File: config.mk
export PLATFORM = ihp-sg13g2
export DESIGN_NAME = uart_tx_arbiter_flat
export DESIGN_NICKNAME = d
export VERILOG_FILES = /design/src/rtl/uart_arb_pkg.sv /design/src/rtl/uart_tx_arbiter_if.sv /design/src/rtl/uart_tx_arbiter_rr_pick.sv /design/src/rtl/uart_tx_arbiter.sv /design/src/flat_wrapper.sv
export SDC_FILE = /design/constraint.sdc
export NUM_CORES = 1
export LEC_CHECK = 0
export ABC_AREA = 1
export BUFFER_PORTS_ARGS = -buffer_cell sg13g2_buf_2
export CAP_MARGIN = 20
export CORE_AREA = 18 18 81 84
export CTS_BUF_LIST = sg13g2_buf_4 sg13g2_buf_8
export CTS_CLUSTER_DIAMETER = 40
export CTS_CLUSTER_SIZE = 4
export DETAILED_ROUTE_END_ITERATION = 8
export DIE_AREA = 0 0 99 102
export PLACE_DENSITY_LB_ADDON = 0.15
export SLEW_MARGIN = 5
export SYNTH_ARGS = -nofsm -noshare
export SYNTH_HDL_FRONTEND = slang
export SYNTH_SLANG_ARGS = --single-unit
File: constraint.sdc
create_clock -name clk -period 1 [get_ports clk]
set_input_delay 0.1 -clock clk [delete_from_list [all_inputs] [get_ports clk]]
set_output_delay 0.1 -clock clk [all_outputs]
set_load 0.02 [all_outputs]
File: src/rtl/uart_arb_pkg.sv
// rtl/uart_arb_pkg.sv - shared types and default sizes for the UART transmit arbiter
package uart_arb_pkg;

  // Arbiter sequencing states
  typedef enum logic [1:0] {
    IDLE   = 2'd0,
    LOAD   = 2'd1,
    SETTLE = 2'd2,
    DRAIN  = 2'd3
  } arb_state_e;

  localparam int N_REQ_DEF  = 2;
  localparam int DATA_W_DEF = 8;

endpackage

File: src/rtl/uart_tx_arbiter_if.sv
// rtl/uart_tx_arbiter_if.sv - requester and UART handshake bundle for uart_tx_arbiter
//   master: requesters + UART (drive req_valid/req_data/req_last, uart_busy)
//   slave : arbiter (drives req_ready, grant, uart_data, uart_start, timeout_flag)
interface uart_tx_arbiter_if #(
  parameter int N_REQ  = uart_arb_pkg::N_REQ_DEF,
  parameter int DATA_W = uart_arb_pkg::DATA_W_DEF
);
  logic [N_REQ-1:0]        req_valid;
  logic [N_REQ*DATA_W-1:0] req_data;
  logic [N_REQ-1:0]        req_last;
  logic [N_REQ-1:0]        req_ready;
  logic [N_REQ-1:0]        grant;
  logic [DATA_W-1:0]       uart_data;
  logic                    uart_start;
  logic                    uart_busy;
  logic                    timeout_flag;

  modport master (
    output req_valid, req_data, req_last, uart_busy,
    input  req_ready, grant, uart_data, uart_start, timeout_flag
  );

  modport slave (
    input  req_valid, req_data, req_last, uart_busy,
    output req_ready, grant, uart_data, uart_start, timeout_flag
  );
endinterface

File: src/rtl/uart_tx_arbiter_rr_pick.sv
// rtl/uart_tx_arbiter_rr_pick.sv - combinational round-robin search from a start pointer
//   i_valid  : request vector
//   i_ptr    : index searched first, search wraps modulo N
//   o_onehot : one-hot winner (zero when nothing valid)
//   o_idx    : winner index
//   o_any    : any request valid
module rr_pick #(
  parameter int N  = 2,
  parameter int PW = $clog2(N)
) (
  input  logic [N-1:0]  i_valid,
  input  logic [PW-1:0] i_ptr,
  output logic [N-1:0]  o_onehot,
  output logic [PW-1:0] o_idx,
  output logic          o_any
);
  always_comb begin
    o_onehot = '0;
    o_idx    = '0;
    o_any    = 1'b0;
    for (int k = 0; k < N; k++) begin
      if (!o_any && i_valid[(int'(i_ptr) + k) % N]) begin
        o_any = 1'b1;
        o_onehot[(int'(i_ptr) + k) % N] = 1'b1;
        o_idx = PW'((int'(i_ptr) + k) % N);
      end
    end
  end
endmodule

File: src/rtl/uart_tx_arbiter.sv
// rtl/uart_tx_arbiter.sv - frame-granular round-robin sharing of one UART transmitter
//   clk, nrst : clock, asynchronous active-low reset
//   bus       : uart_tx_arbiter_if.slave (requester byte streams, UART start/busy)
//   Optional ARB_TIMEOUT_EN: forced release of an owner idle mid-frame for TIMEOUT_CYC cycles
module uart_tx_arbiter
  import uart_arb_pkg::*;
#(
  parameter int N_REQ       = N_REQ_DEF,
  parameter int DATA_W      = DATA_W_DEF,
  parameter int TIMEOUT_CYC = 65535
) (
  input  logic             clk,
  input  logic             nrst,
  uart_tx_arbiter_if.slave bus
);
  localparam int PW = $clog2(N_REQ);

  arb_state_e        r_state, w_state;
  logic [N_REQ-1:0]  r_grant, w_grant;
  logic [N_REQ-1:0]  r_ready, w_ready;
  logic [PW-1:0]     r_ptr, w_ptr;
  logic [PW-1:0]     r_owner, w_owner;
  logic              r_last, w_last;
  logic [DATA_W-1:0] r_data, w_data;
  logic              r_start, w_start;

  logic [N_REQ-1:0]  w_pick_oh;
  logic [PW-1:0]     w_pick_idx;
  logic              w_pick_any;
  logic              w_own_valid;
  logic              w_own_last;
  logic [DATA_W-1:0] w_own_data;
  logic [PW-1:0]     w_ptr_inc;

`ifdef ARB_TIMEOUT_EN
  localparam int CW = $clog2(TIMEOUT_CYC + 1);
  logic [CW-1:0] r_cnt, w_cnt;
  logic          r_tflag, w_tflag;
`endif

  rr_pick #(.N(N_REQ), .PW(PW)) u_pick (
    .i_valid  (bus.req_valid),
    .i_ptr    (r_ptr),
    .o_onehot (w_pick_oh),
    .o_idx    (w_pick_idx),
    .o_any    (w_pick_any)
  );

  assign w_own_valid = bus.req_valid[r_owner];
  assign w_own_last  = bus.req_last[r_owner];
  assign w_own_data  = bus.req_data[int'(r_owner)*DATA_W +: DATA_W];
  // Pointer moves one past the owner so it becomes lowest priority next round
  assign w_ptr_inc   = (r_owner == PW'(N_REQ - 1)) ? '0 : r_owner + 1'b1;

  always_comb begin
    w_state = r_state;
    w_grant = r_grant;
    w_ptr   = r_ptr;
    w_owner = r_owner;
    w_last  = r_last;
    w_data  = r_data;
    w_start = 1'b0;
    w_ready = '0;
`ifdef ARB_TIMEOUT_EN
    w_cnt   = r_cnt;
    w_tflag = r_tflag;
`endif
    case (r_state)
      IDLE: begin
        if (w_pick_any) begin
          w_grant = w_pick_oh;
          w_owner = w_pick_idx;
          w_state = LOAD;
        end
      end
      LOAD: begin
        if (w_own_valid && !bus.uart_busy) begin
          w_data           = w_own_data;
          w_start          = 1'b1;
          w_ready[r_owner] = 1'b1;
          w_last           = w_own_last;
          w_state          = SETTLE;
`ifdef ARB_TIMEOUT_EN
          w_cnt            = '0;
`endif
        end
`ifdef ARB_TIMEOUT_EN
        // Only cycles with the owner silent count; a busy UART is not the owner's fault
        else if (!w_own_valid) begin
          if (r_cnt == CW'(TIMEOUT_CYC - 1)) begin
            w_cnt   = '0;
            w_grant = '0;
            w_ptr   = w_ptr_inc;
            w_tflag = 1'b1;
            w_state = IDLE;
          end else begin
            w_cnt = r_cnt + 1'b1;
          end
        end
`endif
      end
      // Give the UART one cycle to raise busy before DRAIN samples it
      SETTLE: w_state = DRAIN;
      DRAIN: begin
        if (!bus.uart_busy) begin
          if (r_last) begin
            w_grant = '0;
            w_ptr   = w_ptr_inc;
            w_state = IDLE;
          end else begin
            w_state = LOAD;
          end
        end
      end
      default: w_state = IDLE;
    endcase
  end

  always_ff @(posedge clk or negedge nrst) begin
    if (!nrst) begin
      r_state <= IDLE;
      r_grant <= '0;
      r_ready <= '0;
      r_ptr   <= '0;
      r_owner <= '0;
      r_last  <= 1'b0;
      r_data  <= '0;
      r_start <= 1'b0;
`ifdef ARB_TIMEOUT_EN
      r_cnt   <= '0;
      r_tflag <= 1'b0;
`endif
    end else begin
      r_state <= w_state;
      r_grant <= w_grant;
      r_ready <= w_ready;
      r_ptr   <= w_ptr;
      r_owner <= w_owner;
      r_last  <= w_last;
      r_data  <= w_data;
      r_start <= w_start;
`ifdef ARB_TIMEOUT_EN
      r_cnt   <= w_cnt;
      r_tflag <= w_tflag;
`endif
    end
  end

  assign bus.req_ready  = r_ready;
  assign bus.grant      = r_grant;
  assign bus.uart_data  = r_data;
  assign bus.uart_start = r_start;
`ifdef ARB_TIMEOUT_EN
  assign bus.timeout_flag = r_tflag;
`else
  assign bus.timeout_flag = 1'b0;
`endif
endmodule

File: src/flat_wrapper.sv
// flat-port wrapper written by rule: the top's interface ports become plain ports
module uart_tx_arbiter_flat import uart_arb_pkg::*;
#(
  parameter int N_REQ       = N_REQ_DEF,
  parameter int DATA_W      = DATA_W_DEF,
  parameter int TIMEOUT_CYC = 65535
)
  (clk, nrst, bus_req_valid, bus_req_data, bus_req_last, bus_uart_busy, bus_req_ready, bus_grant, bus_uart_data, bus_uart_start, bus_timeout_flag);
  uart_tx_arbiter_if #(.N_REQ(N_REQ), .DATA_W(DATA_W)) bus_i ();
  input  logic clk;
  input  logic nrst;
  input wire logic [$bits(bus_i.req_valid)-1:0] bus_req_valid;
  input wire logic [$bits(bus_i.req_data)-1:0] bus_req_data;
  input wire logic [$bits(bus_i.req_last)-1:0] bus_req_last;
  input wire logic [$bits(bus_i.uart_busy)-1:0] bus_uart_busy;
  output wire logic [$bits(bus_i.req_ready)-1:0] bus_req_ready;
  output wire logic [$bits(bus_i.grant)-1:0] bus_grant;
  output wire logic [$bits(bus_i.uart_data)-1:0] bus_uart_data;
  output wire logic [$bits(bus_i.uart_start)-1:0] bus_uart_start;
  output wire logic [$bits(bus_i.timeout_flag)-1:0] bus_timeout_flag;
  assign bus_i.req_valid = bus_req_valid;
  assign bus_i.req_data = bus_req_data;
  assign bus_i.req_last = bus_req_last;
  assign bus_i.uart_busy = bus_uart_busy;
  assign bus_req_ready = bus_i.req_ready;
  assign bus_grant = bus_i.grant;
  assign bus_uart_data = bus_i.uart_data;
  assign bus_uart_start = bus_i.uart_start;
  assign bus_timeout_flag = bus_i.timeout_flag;
  uart_tx_arbiter #(.N_REQ(N_REQ), .DATA_W(DATA_W), .TIMEOUT_CYC(TIMEOUT_CYC)) u_core (.clk(clk), .nrst(nrst), .bus(bus_i));
endmodule
==> reports/qor.yml, run 1 <==
post_cts_resized: 0
synth_top_area_share: 0.5323
setup_viol: 0
synth_area_leaders: "dfrbpq_1 53%, o21ai_1 12%, nand2_1 10%, nand2b_1 4.9%, nand3_1 3.3%"
syn-num-nets: 133
critPathKind: "flop to flop"
p_switching_uw: 848.7
synth_warnings: 1
clockBufferDepth: 2
diodes: 0
antenna_found_initial: 0
multi_input_area_sq_um: 653.2
switching_share: 0.3023
status: "finished clean"
synth_seq_area_share: 0.5323
dieArea_sq_um: 10100
root_buffer: "buf_4"
powerDensity_nw_per_um2: 1357
num_vias: 799
drt-wirelength-per-cell_microns: 21.07
drt_first_pass_iters: 4
rows: 17
final-seq-area_sq_um: 881.8
io_buffers: 35
fin_hold_ws_ns: 0.1360
clock_sinks: 18
clk_pin_slew_ns: 0.04
clkPwrFrac: 0.127
grt_pass1_vias: 828
clk_latency_ns: 0.18
r2r-start: "u_core.r_state[0]"
r2r_cells: 5
fmax_ghz: 1.108
power_frac_comb: 0.331
synth_cells: 110
dp_hpwl_microns: 2625
peakVddDrop_mv: 26.28
min-delay-start: "bus_req_data[14]"
grt_max_degree: 9
cp.required_ns: 1.06
tritoncts: "done"
p_leak_nw: 129.4
final_area_sq_um: 2068
drv_fanout: 0
place.gp.congestion: 0.5200
syn_area_per_cell_sq_um: 15.06
die_width_microns: 99
tightestPinTransition_ns: 0.1993
period_share: 0.9027
p_seq_frac: 0.542
grt_first_pass_wirelength_microns: 5040
hold_path.class: "primary input to flop"
start_util: 0.4131
core_area_sq_um: 4010
arrival_ns: 0.96
syn_to_final_growth_pct: 24.86
worstSetupStartpointType: "flop"
cts_setup_buffers: 0
wl_microns: 3266
hold_violations: 0
final.setup.tns_ns: 0
synth_top_area_cell: "dfrbpq_1"
holdPathEnd: "u_core.bus.uart_data[6]"
cts_hold_buf: 0
fillers: 255
synth_cell_types: 18
synth_area_sq_um: 1657
drv_slew: 0
period_needed_ns: 0.9027
placed_cell_area_sq_um: 1985
overflow: 0
antenna_left: 0
intPower_mw: 1.959
nNetsFinal: 178
initialDrtViolationCount: 32
cts_buffers: 5
drc: 0
r2r_end: "u_core.bus.uart_data[1]"
whs_path_depth: 3
drv_cap: 0
die_y_microns: 102
nWellTaps: 0
rsz0062_at_grt: "false"
crit_fanout: 7
skew_ns: 0.003874
slew-limit-headroom: 0.9205
endpoint_kind: "flop"
track_usage: 0.04725
drive_gt1_frac: 0.3355
pin_count: 37
via_per_inst: 5.155
layout_common_cells: "38 x buf_2, 23 x nand2_1, 22 x o21ai_1, 18 x dfrbpq_1, 10 x inv_1"
htree_levels: 2
ys_ff_latch: 18
layout_commonest_cell: "buf_2"
reg2reg_slack_ns: 0.1
-- synthesized netlist by cell type, drive strengths merged --
cell and n:
a21oi 1, buf 5, dfrbpq 18, inv 10
nand2 27, nand2b 9, nand3 6, nor2 7
nor2b 3, nor3 1, o21ai 22, tielo 1
-- power by group through the flow --
stage | registers, mW | clock network, mW | logic (mW)
2_1_floorplan | 1.62 | 0 | 0.525
3_3_place_gp | 1.53 | 0 | 0.926
3_5_place_dp | 1.53 | 0 | 0.943
4_1_cts | 1.53 | 0.369 | 0.945
5_1_grt | 1.54 | 0.404 | 1.05
6_report | 1.52 | 0.356 | 0.929
-- metal layers --
metal / global-route usage / wire, microns / up-vias
Metal5: 0 / 0 / -
Metal3: 0.07655 / 1458 / 6
Metal4: 0 / 43 / 0
Metal1: - / - / 453
Metal2: 0.1161 / 1765 / 340
-- worst max-delay path, stage by stage (launching register included) --
cell	delay (ns)
dfrbpq_1	0.26
nand2_2	0.11
inv_1	0.07
nand2_2	0.11
buf_2	0.13
o21ai_1	0.09
-- logic make-up after synthesis --
| group | synth area share |
|---|---|
| buffers and inverters | 0.06900 |
| other | 0.004381 |
| and+or+nand+nor | 0.2683 |
| DFF | 0.5323 |
| AOI/OAI and AO/OA | 0.1260 |
-- sequential cells by signal, summed over array words and instances, names as in the netlist --
name,count
u_core.r_last,1
u_core.r_ptr,1
u_core.bus.uart_start,1
u_core.r_owner,1
u_core.bus.req_ready,2
u_core.bus.uart_data,8
u_core.bus.grant,2
u_core.r_state,2
-- area by class of cell --
cell class	count	area share
Clock inverter	2	0.005263
Timing Repair Buffer	43	0.1842
Clock buffer	5	0.03509
Sequential cell	18	0.4263
Inverter	10	0.02982
Tie cell	1	0.003509
Multi-Input combinational cell	76	0.3158
-- worst max path at each step --
stage | endpoint | cells past startpoint | slack, ns | startpoint
2_1_floorplan | u_core.bus.uart_data[1] | 5 | 0.28 | u_core.r_state[0]
3_3_place_gp | u_core.bus.uart_data[1] | 5 | 0.18 | u_core.r_state[0]
3_5_place_dp | u_core.bus.uart_data[6] | 5 | 0.11 | u_core.r_state[0]
4_1_cts | u_core.bus.uart_data[7] | 5 | 0.1 | u_core.r_state[0]
5_1_grt | u_core.bus.uart_data[6] | 5 | 0.02 | u_core.r_state[0]
6_report | u_core.bus.uart_data[1] | 5 | 0.1 | u_core.r_state[0]
-- metrics by stage --
step,power (mW),instances,utilization,setup slack [ns]
detailed placement,2.477,148,0.4950,0.1136
CTS,2.841,155,0.5158,0.09530
global placement,2.452,148,0.4950,0.1798
floorplan,2.146,110,-,0.2806
finish,2.808,155,0.5158,0.09726
global route,2.998,155,0.5158,0.02110
Note: power is estimated with default switching activity, not from simulation.
==> inputs of run 2 (changes only) <==
- CORE_AREA: 18 18 81 84 -> unset
- CORE_UTILIZATION: unset -> 30
- CTS_CLUSTER_DIAMETER: 40 -> unset
- DIE_AREA: 0 0 99 102 -> unset
==> run 2 against run 1 <==
  * Combinational power is 2% lower
  * Maximum frequency rose by 2.7%
  * Cell area fell by 0.35%
  * Highest routed layer is now Metal3
==> reports/qor.yml, run 2 (synthesized netlist as in run 1, its figures left out) <==
status: "finished clean"
nWellTaps: 0  # unchanged
drt-wirelength-per-cell_microns: 19.82  # -5.9%
skew_ns: 0.003956  # +0.00008256 ns
io_buffers: 35  # unchanged
rsz0062_at_grt: "false"
period_needed_ns: 0.8791  # -0.02369 ns
htree_levels: 2  # unchanged
start_util: 0.3120  # -0.1011
num_vias: 761  # -4.8%
crit_start: "u_core.r_state[0]"
via_per_inst: 4.942  # -4.1%
clk_pin_slew_ns: 0.04  # about the same
endpoint_kind: "flop"
drv_cap: 0  # unchanged
final.setup.tns_ns: 0  # unchanged
clock_sinks: 18  # unchanged
drv_fanout: 0  # unchanged
grt_pass1_vias: 837  # +1.1%
place.gp.congestion: 0.4877  # -6.2%
rows: 19  # +2
dp_hpwl_microns: 2555  # -2.7%
final_area_sq_um: 2061  # -0.35%
cp.required_ns: 1.06  # about the same
post_cts_resized: 0  # unchanged
core_area_sq_um: 5309  # +32%
tightestPinTransition_ns: 0.2192  # +0.01992 ns
hold_path.class: "primary input to asynchronous set/reset pin"
dieArea_sq_um: 11950  # +18%
diodes: 0  # unchanged
slew-limit-headroom: 0.9126  # -0.007943
layout_common_cells: "38 x buf_2, 23 x nand2_1, 22 x o21ai_1, 18 x dfrbpq_1, 10 x inv_1"
p_leak_nw: 208.0  # +61%
syn_to_final_growth_pct: 24.43
placed_cell_area_sq_um: 1974  # -0.55%
cts_buffers: 5  # unchanged
wl_microns: 3053  # -6.5%
drive_gt1_frac: 0.3377  # +0.002178
period_share: 0.8791  # -0.02369
die_y_microns: 109.3  # +7.2%
root_buffer: "buf_4"
die_width_microns: 109.3  # +10%
peakVddDrop_mv: 8.024  # -69%
crit_fanout: 8  # +1
cts_hold_buf: 0  # unchanged
cts_setup_buffers: 0  # unchanged
tritoncts: "done"
grt_max_degree: 9  # unchanged
nNetsFinal: 177  # -0.56%
drv_slew: 0  # unchanged
r2r-start: "u_core.r_state[0]"
pin_count: 37  # unchanged
setup_viol: 0  # unchanged
fmax_ghz: 1.138  # +2.7%
arrival_ns: 0.93  # -0.03 ns
drc: 0  # unchanged
clockBufferDepth: 2  # unchanged
clk_latency_ns: 0.19  # about the same
grt_first_pass_wirelength_microns: 4924  # -2.3%
antenna_found_initial: 0  # unchanged
antenna_left: 0  # unchanged
largest_reg_flops: 8  # unchanged
drt_first_pass_iters: 2  # -2
critPathKind: "flop to flop"
track_usage: 0.03807  # -0.009172
overflow: 0  # unchanged
hold_violations: 0  # unchanged
powerDensity_nw_per_um2: 1349  # -0.61%
layout_commonest_cell: "buf_2"
initialDrtViolationCount: 36  # +13%
worstSetupStartpointType: "flop"
fillers: 366  # +44%
## run 2: changes by cell type in the layout (fill, tap and decap cells not counted)
cell	delta
buf_1	-1
## run 2: path summary, 6_finish.rpt
| kind | slack (ns) | cells after the start | end |
|---|---|---|---|
| setup / recovery | 0.12 | 5 | u_core.bus.uart_data[6] |
| hold / removal | 0.10 | 1 | u_core.bus.uart_data[6] |
| setup reg to reg | 0.12 | 5 | u_core.bus.uart_data[6] |
| hold reg to reg | 0.29 | 2 | u_core.bus.uart_data[1] |
| max in group asynchronous | 0.62 | 2 | u_core.bus.uart_data[4] |
| min in group clk | 0.13 | 3 | u_core.bus.grant[1] |
## run 2: power breakdown
part           internal [mW]  switching [mW]  total, mW
clock                  0.189           0.163      0.353
sequential              1.39           0.122       1.52
combinational          0.372           0.539      0.911
## run 2: final cells by class
cell class,instances,area [sq um],area share
clock buffer,5,72.58,0.03521
multi-input combinational,76,653.2,0.3169
clock inverter,2,10.89,0.005282
tie,1,7.258,0.003521
inverter,10,61.69,0.02993
timing repair buffer,42,373.8,0.1813
sequential,18,881.8,0.4278
## run 2: per-layer routing
layer	part of all wire	up-vias	GRT usage	wire (microns)
Metal1	-	455	-	-
Metal2	0.58	306	0.09685	1768
Metal3	0.42	0	0.06031	1285
Metal4	0	0	0	0
Metal5	0	-	0	0
## run 2: stage by stage
| step | worst slack [ns] | utilization | total power [mW] | hold slack [ns] | instances |
|---|---|---|---|---|---|
| final | 0.1209 | 0.3882 | 2.781 | 0.1008 | 154 |
| after detailed placement | 0.07202 | 0.3718 | 2.462 | 0.2817 | 147 |
| after floorplan | 0.2806 | - | 2.146 | 0.1970 | 110 |
| after CTS | 0.07343 | 0.3876 | 2.822 | 0.09462 | 154 |
| after global routing | 0.01315 | 0.3882 | 2.971 | 0.09074 | 154 |
| after global placement | 0.1322 | 0.3718 | 2.451 | 0.2803 | 147 |
## run 2: critical path, stage by stage (launching register included)
cell	delay (ns)
dfrbpq_1	0.25
nand2_2	0.10
inv_1	0.07
nand2_2	0.10
buf_2	0.14
o21ai_1	0.10
==> inputs of run 3 (changes only) <==
- BUFFER_PORTS_ARGS: -buffer_cell sg13g2_buf_2 -> -buffer_cell sg13g2_buf_4
- RECOVER_POWER: unset -> 25
==> run 3 against run 2 <==
  * Combinational power is 12% higher
  * Total power up 4.7%
  * Via count rose by 5.3%
  * Hold slack better by 0.0070 ns
  * Clock skew up 0.0022 ns
  * Highest routed layer is now Metal4
  * Setup slack worse by 0.0025 ns
==> reports/qor.yml, run 3 (synthesized netlist as in run 1, its figures left out) <==
drt_first_pass_iters: 3  # +1
largest_reg_flops: 8  # unchanged
powerDensity_nw_per_um2: 1296  # -4.0%
num_vias: 801  # +5.3%
wl_microns: 3231  # +5.8%
clk_latency_ns: 0.19  # about the same
die_y_microns: 109.3  # unchanged
root_buffer: "buf_4"
wl_metal2_microns: 1937  # +9.6%
clock_sinks: 18  # unchanged
antenna_found_initial: 0  # unchanged
r2r-start: "u_core.r_state[1]"
p_leak_nw: 204.3  # -1.8%
overflow: 0  # unchanged
final.setup.tns_ns: 0  # unchanged
cts_buffers: 5  # unchanged
cp_slowest_stage_delay_ns: 0.24  # about the same
drive_gt1_frac: 0.3377  # unchanged
wl_metal3_microns: 1274  # -0.86%
drv_slew: 0  # unchanged
reg2reg_slack_ns: 0.12  # about the same
fin_hold_ws_ns: 0.1079  # +0.007003 ns
clockBufferDepth: 2  # unchanged
worstSetupStartpointType: "flop"
slew-limit-headroom: 0.9109  # -0.001672
pin_count: 37  # unchanged
endpoint_kind: "flop"
period_share: 0.8816  # +0.002534
layout_commonest_cell: "buf_4"
drv_fanout: 0  # unchanged
via_per_inst: 5.201  # +5.3%
arrival_ns: 0.94  # about the same
track_usage: 0.04108  # +0.003008
cts_setup_buffers: 0  # unchanged
whs_path_depth: 3
cts_hold_buf: 0  # unchanged
clk_pin_slew_ns: 0.04  # about the same
placedCellCount: 147  # unchanged
dp_hpwl_microns: 2664  # +4.3%
die_width_microns: 109.3  # unchanged
crit_top_cell: "nand2_2"
layout_common_cells: "39 x buf_4, 23 x nand2_1, 22 x o21ai_1, 17 x dfrbpq_1, 10 x inv_1"
hold_violations: 0  # unchanged
crit_fanout: 8  # unchanged
antenna_left: 0  # unchanged
drv_cap: 0  # unchanged
drc: 0  # unchanged
critPathTopFamily: "buffers and inverters"
io_buffers: 35  # unchanged
start_util: 0.3120  # unchanged
worst-path-buf-inv: 3  # +1
skew_ns: 0.006168  # +0.002212 ns
syn_to_final_growth_pct: 35.60
cp.required_ns: 1.06  # about the same
r2r_cells: 6  # +1
diodes: 0  # unchanged
tightestPinTransition_ns: 0.2234  # +0.004192 ns
fmax_ghz: 1.134  # -0.29%
fin_util: 0.4231  # +0.03486
period_needed_ns: 0.8816  # +0.002534 ns
placed_cell_area_sq_um: 2165  # +9.7%
wl_metal4_microns: 18  # +18 microns
grt_pass1_vias: 850  # +1.6%
grt_first_pass_wirelength_microns: 5270  # +7.0%
status: "finished clean"
hold_path.class: "primary input to flop"
setup_viol: 0  # unchanged
tritoncts: "done"
nWellTaps: 0  # unchanged
place.gp.congestion: 0.4864  # -0.27%
final_area_sq_um: 2246  # +9.0%
min-delay-start: "bus_req_valid[1]"
holdPathEnd: "u_core.bus.grant[1]"
critPathKind: "flop to flop"
nNetsFinal: 177  # unchanged
peakVddDrop_mv: 12.07  # +50%
initialDrtViolationCount: 57  # +58%
drt-wirelength-per-cell_microns: 20.98  # +5.8%
rows: 19  # unchanged
core_area_sq_um: 5309  # unchanged
path_cells: "inv_4 > nand2_2 > inv_1 > nand2_2 > buf_2 > o21ai_1"
dieArea_sq_um: 11950  # unchanged
post_cts_resized: 0  # unchanged
grt_max_degree: 9  # unchanged
rsz0062_at_grt: "false"
r2r_end: "u_core.bus.uart_data[1]"
htree_levels: 2  # unchanged
stdcell_count: 154  # unchanged
cp_slowest_cell: "dfrbpq_1"
run 3: how the worst max path moves through the flow:
stage	startpoint	to	slack, ns	depth (start not counted)
4_1_cts	u_core.r_state[0]	u_core.bus.uart_data[0]	0.08	5
3_5_place_dp	u_core.r_state[1]	u_core.bus.uart_data[4]	0.09	6
5_1_grt	u_core.r_state[1]	u_core.bus.uart_data[4]	0.005	6
3_3_place_gp	u_core.r_state[0]	u_core.bus.uart_data[2]	0.13	5
2_1_floorplan	u_core.r_state[0]	u_core.bus.uart_data[1]	0.28	5
6_report	u_core.r_state[1]	u_core.bus.uart_data[1]	0.12	6
run 3: power breakdown:
part / switching (mW) / internal, mW
Clock: 0.168 / 0.190
Combinational: 0.547 / 0.470
Sequential: 0.137 / 1.40
run 3: cell type report:
cell class	instances	area [sq um]
Sequential cell	18	883.6
Tie cell	1	7.258
Clock inverter	2	10.89
Timing Repair Buffer	42	557.0
Inverter	10	61.69
Clock buffer	5	72.58
Fill cell	344	3063
Multi-Input combinational cell	76	653.2
run 3: worst reg2reg max path, stage by stage, from the launching register on:
cell	delay, ns
dfrbpq_1	0.24
inv_4	0.04
nand2_2	0.07
inv_1	0.06
nand2_2	0.11
buf_2	0.14
o21ai_1	0.10
run 3: through the flow:
| stage | setup WS (ns) | total power, mW |
|---|---|---|
| after floorplan | 0.2806 | 2.146 |
| after global placement | 0.1336 | 2.557 |
| after detailed placement | 0.08969 | 2.574 |
| after CTS | 0.08080 | 2.936 |
| after global routing | 0.004832 | 3.110 |
| final | 0.1184 | 2.910 |
run 3: layer usage:
metal,global-route usage,share of wire,up-vias
Metal1,-,-,451
Metal5,0,0,-
Metal3,0.05823,0.39,4
Metal2,0.1138,0.60,346
Metal4,0,0.0056,0
